--- config.mk ---
export PLATFORM = ihp-sg13g2
export DESIGN_NAME = keypad_scanner_flat
export DESIGN_NICKNAME = d
export VERILOG_FILES = /design/src/rtl/keypad_if.sv /design/src/rtl/keypad_scanner.sv /design/src/flat_wrapper.sv
export SDC_FILE = /design/constraint.sdc
export NUM_CORES = 1
export LEC_CHECK = 0
export ABC_CLOCK_PERIOD_IN_PS = 1100
export BUFFER_PORTS_ARGS = -buffer_cell sg13g2_buf_2
export CAP_MARGIN = 20
export CORE_MARGIN = 22
export CORE_UTILIZATION = 40
export DETAILED_ROUTE_END_ITERATION = 8
export PLACE_DENSITY = 0.7
export SYNTH_ARGS = -nofsm -noshare
export SYNTH_HDL_FRONTEND = slang
export SYNTH_SLANG_ARGS = --single-unit
--- constraint.sdc ---
create_clock -name clk -period 1.1 [get_ports clk]
set_input_delay 0.055 -clock clk [delete_from_list [all_inputs] [get_ports clk]]
set_output_delay 0.055 -clock clk [all_outputs]
set_load 0.1 [all_outputs]
--- src/rtl/keypad_if.sv ---
// Keypad scanner signal bundle: row sense lines in, column drive and key report out.
// The scanner takes the master side, the keypad/consumer side takes the slave side.
interface keypad_if;
    logic [3:0] row_in;
    logic [3:0] col_out;
    logic [3:0] key_code;
    logic       key_valid;
    logic       key_held;

    modport master (
        input  row_in,
        output col_out,
        output key_code,
        output key_valid,
        output key_held
    );

    modport slave (
        output row_in,
        input  col_out,
        input  key_code,
        input  key_valid,
        input  key_held
    );
endinterface

--- src/rtl/keypad_scanner.sv ---
// 4x4 matrix keypad scanner: rotating active-low column drive, synchronized row sense,
// press/release debouncing and a one-cycle key_valid pulse per accepted press.
module keypad_scanner #(
    parameter int SCAN_DIV     = 65536,
    parameter int DEBOUNCE_CNT = 4
) (
    input  logic     clk,
    input  logic     rst_n,
    keypad_if.master kp
);

    localparam int DIV_W = (SCAN_DIV > 2) ? $clog2(SCAN_DIV) : 1;
    localparam int CNT_W = $clog2(DEBOUNCE_CNT + 1);
    localparam logic [DIV_W-1:0] DIV_LAST = DIV_W'(SCAN_DIV - 1);
    localparam logic [CNT_W-1:0] CNT_MAX  = CNT_W'(DEBOUNCE_CNT);
    localparam logic [CNT_W-1:0] CNT_ONE  = CNT_W'(1);
    localparam bit FAST = (DEBOUNCE_CNT == 1);

    typedef enum logic [1:0] {
        ST_SCAN     = 2'd0,
        ST_DEBOUNCE = 2'd1,
        ST_HOLD     = 2'd2,
        ST_RELEASE  = 2'd3
    } state_e;

    state_e           state_q, state_d;
    logic [DIV_W-1:0] div_q;
    logic [3:0]       sync1_q, sync2_q;
    logic [1:0]       col_idx_q, col_idx_d;
    logic [1:0]       row_idx_q, row_idx_d;
    logic [CNT_W-1:0] cnt_q, cnt_d;
    logic [3:0]       col_q, col_d;
    logic [3:0]       key_code_q, key_code_d;
    logic             key_valid_q, key_valid_d;
    logic             key_held_q, key_held_d;

    logic             sample_s;
    logic [3:0]       row_low_s;
    logic             any_low_s;
    logic [1:0]       lowest_s;
    logic             latched_low_s;
    logic [CNT_W-1:0] cnt_inc_s;
    logic             cnt_done_s;

    function automatic logic [1:0] lowest_row(input logic [3:0] low);
        if (low[0]) begin
            return 2'd0;
        end else if (low[1]) begin
            return 2'd1;
        end else if (low[2]) begin
            return 2'd2;
        end else begin
            return 2'd3;
        end
    endfunction

    assign sample_s      = (div_q == DIV_LAST);
    assign row_low_s     = ~sync2_q;
    assign any_low_s     = |row_low_s;
    assign lowest_s      = lowest_row(row_low_s);
    assign latched_low_s = row_low_s[row_idx_q];
    assign cnt_inc_s     = (cnt_q >= CNT_MAX) ? CNT_MAX : cnt_q + CNT_ONE;
    assign cnt_done_s    = (cnt_inc_s == CNT_MAX);

    assign kp.col_out   = col_q;
    assign kp.key_code  = key_code_q;
    assign kp.key_valid = key_valid_q;
    assign kp.key_held  = key_held_q;

    // State register.
    always_ff @(posedge clk) begin
        if (!rst_n) begin
            state_q <= ST_SCAN;
        end else begin
            state_q <= state_d;
        end
    end

    // Next-state decision, only ever taken at a sample point.
    always_comb begin
        state_d = state_q;
        case (state_q)
            ST_SCAN: begin
                if (sample_s && any_low_s) begin
                    state_d = FAST ? ST_HOLD : ST_DEBOUNCE;
                end else begin
                    state_d = ST_SCAN;
                end
            end
            ST_DEBOUNCE: begin
                if (sample_s) begin
                    if (!latched_low_s) begin
                        state_d = ST_SCAN;
                    end else if (cnt_done_s) begin
                        state_d = ST_HOLD;
                    end else begin
                        state_d = ST_DEBOUNCE;
                    end
                end else begin
                    state_d = ST_DEBOUNCE;
                end
            end
            ST_HOLD: begin
                if (sample_s && !latched_low_s) begin
                    state_d = FAST ? ST_SCAN : ST_RELEASE;
                end else begin
                    state_d = ST_HOLD;
                end
            end
            ST_RELEASE: begin
                if (sample_s) begin
                    if (latched_low_s) begin
                        state_d = ST_HOLD;
                    end else if (cnt_done_s) begin
                        state_d = ST_SCAN;
                    end else begin
                        state_d = ST_RELEASE;
                    end
                end else begin
                    state_d = ST_RELEASE;
                end
            end
            default: state_d = ST_SCAN;
        endcase
    end

    // Next values of the datapath and of the registered outputs.
    always_comb begin
        col_idx_d   = col_idx_q;
        row_idx_d   = row_idx_q;
        cnt_d       = cnt_q;
        key_code_d  = key_code_q;
        key_valid_d = 1'b0;
        key_held_d  = key_held_q;
        case (state_q)
            ST_SCAN: begin
                if (sample_s && any_low_s) begin
                    row_idx_d = lowest_s;
                    cnt_d     = CNT_ONE;
                    if (FAST) begin
                        key_code_d  = {lowest_s, col_idx_q};
                        key_valid_d = 1'b1;
                        key_held_d  = 1'b1;
                    end else begin
                        key_held_d  = 1'b0;
                    end
                end else if (sample_s) begin
                    col_idx_d = col_idx_q + 2'd1;
                end else begin
                    cnt_d = cnt_q;
                end
            end
            ST_DEBOUNCE: begin
                if (sample_s && latched_low_s) begin
                    cnt_d = cnt_inc_s;
                    if (cnt_done_s) begin
                        key_code_d  = {row_idx_q, col_idx_q};
                        key_valid_d = 1'b1;
                        key_held_d  = 1'b1;
                    end else begin
                        key_held_d  = 1'b0;
                    end
                end else if (sample_s) begin
                    // Bounce: abandon this key and move on to the next column.
                    cnt_d     = {CNT_W{1'b0}};
                    col_idx_d = col_idx_q + 2'd1;
                end else begin
                    cnt_d = cnt_q;
                end
            end
            ST_HOLD: begin
                if (sample_s && !latched_low_s) begin
                    cnt_d = CNT_ONE;
                    if (FAST) begin
                        key_held_d = 1'b0;
                        col_idx_d  = col_idx_q + 2'd1;
                    end else begin
                        key_held_d = 1'b1;
                    end
                end else begin
                    cnt_d = cnt_q;
                end
            end
            ST_RELEASE: begin
                if (sample_s && !latched_low_s) begin
                    cnt_d = cnt_inc_s;
                    if (cnt_done_s) begin
                        key_held_d = 1'b0;
                        col_idx_d  = col_idx_q + 2'd1;
                    end else begin
                        key_held_d = 1'b1;
                    end
                end else begin
                    cnt_d = cnt_q;
                end
            end
            default: begin
                key_held_d = 1'b0;
            end
        endcase
        col_d = ~(4'b0001 << col_idx_d);
    end

    // Divider, row synchronizer and datapath registers.
    always_ff @(posedge clk) begin
        if (!rst_n) begin
            div_q       <= {DIV_W{1'b0}};
            sync1_q     <= 4'b1111;
            sync2_q     <= 4'b1111;
            col_idx_q   <= 2'd0;
            row_idx_q   <= 2'd0;
            cnt_q       <= {CNT_W{1'b0}};
            col_q       <= 4'b1110;
            key_code_q  <= 4'h0;
            key_valid_q <= 1'b0;
            key_held_q  <= 1'b0;
        end else begin
            div_q       <= sample_s ? {DIV_W{1'b0}} : div_q + DIV_W'(1);
            sync1_q     <= kp.row_in;
            sync2_q     <= sync1_q;
            col_idx_q   <= col_idx_d;
            row_idx_q   <= row_idx_d;
            cnt_q       <= cnt_d;
            col_q       <= col_d;
            key_code_q  <= key_code_d;
            key_valid_q <= key_valid_d;
            key_held_q  <= key_held_d;
        end
    end

endmodule

--- src/flat_wrapper.sv ---
// flat-port wrapper written by rule: the top's interface ports become plain ports
module keypad_scanner_flat 
#(
    parameter int SCAN_DIV     = 65536,
    parameter int DEBOUNCE_CNT = 4
)
  (clk, rst_n, kp_row_in, kp_col_out, kp_key_code, kp_key_valid, kp_key_held);
  keypad_if kp_i ();
  input  logic clk;
  input  logic rst_n;
  input wire logic [$bits(kp_i.row_in)-1:0] kp_row_in;
  output wire logic [$bits(kp_i.col_out)-1:0] kp_col_out;
  output wire logic [$bits(kp_i.key_code)-1:0] kp_key_code;
  output wire logic [$bits(kp_i.key_valid)-1:0] kp_key_valid;
  output wire logic [$bits(kp_i.key_held)-1:0] kp_key_held;
  assign kp_i.row_in = kp_row_in;
  assign kp_col_out = kp_i.col_out;
  assign kp_key_code = kp_i.key_code;
  assign kp_key_valid = kp_i.key_valid;
  assign kp_key_held = kp_i.key_held;
  keypad_scanner #(.SCAN_DIV(SCAN_DIV), .DEBOUNCE_CNT(DEBOUNCE_CNT)) u_core (.clk(clk), .rst_n(rst_n), .kp(kp_i));
endmodule
==> results of run 1 <==
-- final timing paths --
| kind | start | endpoint | slack (ns) |
|---|---|---|---|
| min | rst_n | u_core.kp.key_code[1]$_SDFFE_PN0P_ | 0.03 |
| max | u_core.div_q[6]$_SDFF_PP0_ | u_core.row_idx_q[1]$_SDFFE_PN0P_ | -0.07 |
| max reg2reg | u_core.div_q[6]$_SDFF_PP0_ | u_core.row_idx_q[1]$_SDFFE_PN0P_ | -0.07 |
| min reg2reg | u_core.sync1_q[0]$_SDFF_PN1_ | u_core.sync2_q[0]$_SDFF_PN1_ | 0.27 |
-- logic make-up after synthesis --
group	Yosys count	share of synthesized area
AND/OR/NAND/NOR	96	0.229
flip-flops	43	0.566
AO/OA/AOI/OAI	21	0.0531
XOR/XNOR	16	0.0623
buffers and inverters	15	0.0438
multiplexers	8	0.0443
other	1	0.00195
-- critical path: cells and delay by family, from the launching register on --
family	cells	cell delay (ns)
DFF	1	0.19
muxes	1	0.13
and+or+nand+nor	4	0.53
buffers and inverters	2	0.20
-- metrics by stage --
step	cell area, um2	hold slack (ns)	cells	setup TNS [ns]	worst slack, ns
finish	4790	0.0327	324	-0.611	-0.0670
CTS	4710	0.0254	320	-0.603	-0.0881
global placement	4420	0.216	298	-0.550	-0.0705
global route	4790	0.0277	324	-3.13	-0.141
detailed placement	4420	0.218	298	-0.832	-0.0814
floorplan	4040	0.152	242	-0.517	-0.103
-- per-layer routing --
metal	vias to the layer above	part of all wire	GRT usage
Metal1	910	-	-
Metal2	680	0.59	0.112
Metal4	0	0.016	0
Metal5	-	0	0
Metal3	29	0.40	0.0601
-- cells in the final DEF, fill, tap and decap left out, drive strengths merged --
cell type,instances
or2,1
inv,11
xnor2,4
nand2,19
xor2,12
a22oi,1
nand3,15
nor2b,3
and2,7
a221oi,1
nand3b,1
a21oi,7
mux2,7
nand4,8
o21ai,12
or3,2
and3,2
mux4,1
and4,3
dlygate4sd3,4
tiehi,43
nor2,22
nand2b,12
nor3,1
buf,82
dfrbpq,43
-- registers in the layout (all words and copies together), names as in the netlist --
signal	cells
u_core.cnt_q	3
u_core.col_idx_q	2
u_core.div_q	16
u_core.kp.col_out	4
u_core.kp.key_code	4
u_core.kp.key_held	1
u_core.kp.key_valid	1
u_core.row_idx_q	2
u_core.state_q	2
u_core.sync1_q	4
u_core.sync2_q	4
-- synthesized netlist by cell type, drive strengths merged (2+ instances only) --
library cell | n | area share
a21oi | 7 | 0.017
and2 | 7 | 0.017
and3 | 2 | 0.0068
and4 | 3 | 0.012
buf | 9 | 0.035
dfrbpq | 43 | 0.57
inv | 6 | 0.0088
mux2 | 7 | 0.034
nand2 | 19 | 0.037
nand2b | 12 | 0.029
nand3 | 15 | 0.037
nand4 | 8 | 0.023
nor2 | 22 | 0.043
nor2b | 3 | 0.0073
o21ai | 12 | 0.029
or3 | 2 | 0.0068
xnor2 | 4 | 0.016
xor2 | 12 | 0.047
-- repair_timing --
action | 4_1_cts | 5_1_grt
gates resized for setup | 11 | 13
pin swaps | 18 | 14
setup endpoints to repair | 24 | 32
hold endpoints to repair | 4 | 0
setup buffers | 2 | 4
hold buffers | 4 | 0
-- layout make-up --
cell class                      count  area (um2)
Fill cell                         515        4280
Sequential cell                    43        2120
Multi-Input combinational cell    141        1490
Timing Repair Buffer               75         670
Tie cell                           43         312
Clock buffer                       11         145
Inverter                            6        32.7
Clock inverter                      5        27.2
-- power by group --
group,total [uW],internal [uW],switching (uW)
Combinational,109,46.8,62.3
Clock,700,335,365
Sequential,2100,2090,5.60
Total,2910,2470,432
==> impl_metrics.ini, run 1 <==
[outcome]
status = finished, violations left
violations = negative setup slack

[power]
power-per-cell-area_nw_per_um2 = 606
p_leak_uw = 0.291
totalPowerFinal_uw = 2910
ir_drop_v = 0.00680

[timing]
rsz0062_at_grt = yes
drv_fanout = 0
tightest_slew_ns = 0.220
min_period_ns = 1.17
setup_ws_ns = -0.0670
max_freq_ghz = 0.857
setup_viol = 24
hold_viol_final = 0
fin_crit_sh = 1.06
clock_skew_ns = 0.00616
final_max_slew_viol_count = 0
relSlewSlack = 0.912

[setup_path]
crit_path_start_kind = flip-flop
r2r_cells = 7
endpoint_kind = flip-flop
crit_type = flip-flop to flip-flop
critPathArrivalTime_ns = 1.28
path_cells = and4_1 > and3_2 > buf_8 > nand4_1 > buf_2 > mux2_1 > and2_1
required_ns = 1.21
slowest_stage = dfrbpq_1
cp_max_fo = 4
crit_path_max_incr_delay_ns = 0.19

[synth]
netlist_area_um2 = 3720
synth_cells = 200
synth-main-ff-cell = dfrbpq_1
avgSynthCellArea_um2 = 18.6
ys_seq_elements = 43
ys_warn_count = 1
seq_area_frac_synth = 0.566
synth_cell_types = 27

[min_path]
hp-class = input port to flip-flop
worstHoldPathCells = 3

[drt]
wl_per_cell_um = 17.4
dr.pass1.iters = 4
wl_metal2_um = 3310
ant_nets = 0
vias_per_cell = 5.00
dr_wl_metal4_um = 92
num_vias = 1619
routed_wl_um = 5640
metal3WireLength_um = 2240
dr.first_iter.drc_count = 68
drc_errors = 0

[finish]
layout.nets = 325
drive_above_1_share = 0.167
utilization = 0.528
num_antenna_cells = 0
area_delta_synth_final_pct = 28.7

[global_routing]
grt_max_degree = 9
grt_pass1_vias = 1612
track_usage = 0.0413
antenna_found_initial = 0
grt_pass1_wl_um = 9240
gr-total-overflow = 0

[clock_tree]
cts_tree = done
clkSlewWorstSetupHoldPaths_ns = 0.05
clkLatencyLatePin_ns = 0.23
cts.sinks = 43
ctsHtreeMaxLevel = 3
cts_root_buf = buf_4
numCtsBuffers = 9
cts_max_path_buffers = 2

[die]
die_h_um = 141
num_tap_cells = 0
die_w_um = 141
core_um2 = 9070
die_area_um2 = 19700
io_pins = 16
row_count = 25
initial_core_util = 0.411

[placed_design]
routabilityCongestion = 0.475
hpwl_um = 4160
port_buffers = 15

[job]
cap_violations = 0
Power figures use the tool's default switching activity.
==> inputs of run 2 (changes only) <==
Settings changed: ABC_CLOCK_PERIOD_IN_PS 1100 to 1350, PLACE_DENSITY 0.7 to 0.67.
Clock period 1.1 ns to 1.35 ns, I/O delays scaled along.
==> run 2 against run 1 <==
  * Setup slack better by 0.17 ns
  * Clock power decreased by 23%
  * Highest routed layer unchanged
  * Final area shrank 9.6%
  * Largest power group unchanged
  * Core utilization decreased by 5.1 points
  * Routed wire length decreased by 15%
  * The flow now finishes without violations
  * Via count fell by 12%
  * Worst hold slack gained 0.0097 ns
  * First-iteration DRC count unchanged
  * Critical path depth down 2
  * Non-clock buffer count down 46
  * Total power shrank 20%
  * Flip-flop and latch count unchanged
==> impl_metrics.ini, run 2 (synthesized netlist as in run 1, its figures left out) <==
[finish]
final_area_um2 = 4330
stdcell_count = 276
num_antenna_cells = 0
drive_above_1_share = 0.101
area_delta_synth_final_pct = 16.4
top_register = u_core.div_q
largest_reg_flops = 16
layout.nets = 279
layout_common_cells = dfrbpq_1, tiehi, nor2_1, nand2_1, buf_2

[setup_path]
slowest_stage = mux4_1
path_cells = mux4_1 > a22oi_1 > o21ai_1 > and2_1 > a221oi_1
r2r_slack_ns = 0.1
required_ns = 1.43
endpoint_kind = flip-flop
critPathArrivalTime_ns = 1.34
crit_type = flip-flop to flip-flop
r2r_cells = 5
crit_path_max_incr_delay_ns = 0.31
cp_max_fo = 7
crit_path_start_kind = flip-flop

[placed_design]
hpwl_um = 3550
dp.cells = 258
dpl_worst_slack_ns = 0.101
placed_area_um2 = 4110
routabilityCongestion = 0.474
port_buffers = 15

[power]
combPwrFrac = 0.030
clkPwrFrac = 0.232
internal_power_uw = 1990
p_sw_frac = 0.143
power_frac_seq = 0.738
ir_drop_v = 0.00403
power-per-cell-area_nw_per_um2 = 535
power.switching_uw = 330
p_leak_uw = 0.309

[outcome]
status = completed

[timing]
rsz0062_at_grt = no
relSlewSlack = 0.908
fin_crit_sh = 0.927
min_period_ns = 1.25
drv_fanout = 0
setup_tns_ns = 0
setup_viol = 0
clock_skew_ns = 0.00461
max_freq_ghz = 0.799
hold_viol_final = 0
holdWs_ns = 0.0424
setup_ws_ns = 0.0990
tightest_slew_ns = 0.230
final_max_slew_viol_count = 0

[drt]
wl_per_cell_um = 17.3
dr.pass1.iters = 4
num_vias = 1421
routed_wl_um = 4770
ant_nets = 0
drc_errors = 0
vias_per_cell = 5.15
dr.first_iter.drc_count = 68

[clock_tree]
clkLatencyLatePin_ns = 0.23
clkSlewWorstSetupHoldPaths_ns = 0.04
ctsHtreeMaxLevel = 3
cts.sinks = 43
cts_tree = done
cts_max_path_buffers = 2
cts_setup_buffers = 0
cts_root_buf = buf_4
numCtsBuffers = 9

[die]
die_h_um = 141
io_pins = 16
row_count = 25
core_um2 = 9070
die_area_um2 = 19700
die_w_um = 141
num_tap_cells = 0
initial_core_util = 0.411

[global_routing]
grt_max_degree = 9
antenna_found_initial = 0
grt_pass1_wl_um = 7890
grt_pass1_vias = 1456
track_usage = 0.0359
gr-total-overflow = 0

[min_path]
worstHoldPathCells = 2
hp-class = input port to flip-flop

[job]
cap_violations = 0
## run 2: through the flow
| stage | util | power (uW) |
|---|---|---|
| finish | 0.478 | 2320 |
| CTS | 0.478 | 2340 |
| global placement | 0.453 | 1790 |
| global route | 0.478 | 2390 |
| detailed placement | 0.453 | 1790 |
| floorplan | - | 1780 |
## run 2: power groups by stage
stage	clock [uW]	combinational (uW)	sequential, uW
2_1_floorplan	0	46.6	1730
3_3_place_gp	0	61.5	1730
3_5_place_dp	0	61.6	1730
4_1_cts	563	68.7	1710
5_1_grt	606	79.1	1710
6_report	538	69.3	1710
## run 2: worst max-delay path, delay by kind of cell (launching register included)
| family | cells | cell delay, ns |
|---|---|---|
| and+or+nand+nor | 1 | 0.16 |
| AOI/OAI and AO/OA | 3 | 0.43 |
| DFF | 1 | 0.21 |
| muxes | 1 | 0.31 |
## run 2: final cells by class
type | count | area [um2]
multi-input cells | 141 | 1450
fillers | 545 | 4740
repair buffers | 29 | 278
tie cells | 43 | 312
flip-flops and latches | 43 | 2110
clock inverters | 5 | 27.2
inverters | 6 | 32.7
clock buffers | 9 | 131
## run 2: final timing paths
kind	end	from
setup / recovery	u_core.kp.col_out[0]$_SDFF_PN0_	u_core.row_idx_q[0]$_SDFFE_PN0P_
setup reg to reg	u_core.kp.col_out[0]$_SDFF_PN0_	u_core.row_idx_q[0]$_SDFFE_PN0P_
hold / removal	u_core.row_idx_q[1]$_SDFFE_PN0P_	rst_n
hold reg to reg	u_core.sync2_q[3]$_SDFF_PN1_	u_core.sync1_q[3]$_SDFF_PN1_
## run 2: per-layer routing
layer	share of wire	GRT usage	up-vias	wire (um)
Metal5	0	0	-	0
Metal4	0.016	0	0	76
Metal1	-	-	815	-
Metal3	0.45	0.0601	14	2130
Metal2	0.54	0.0866	592	2560
## run 2: what timing repair did
item,4_1_cts,5_1_grt
resized for setup,0,1
hold buffers,4,0
endpoints found under the setup margin,0,4
endpoints found under the hold margin,4,0
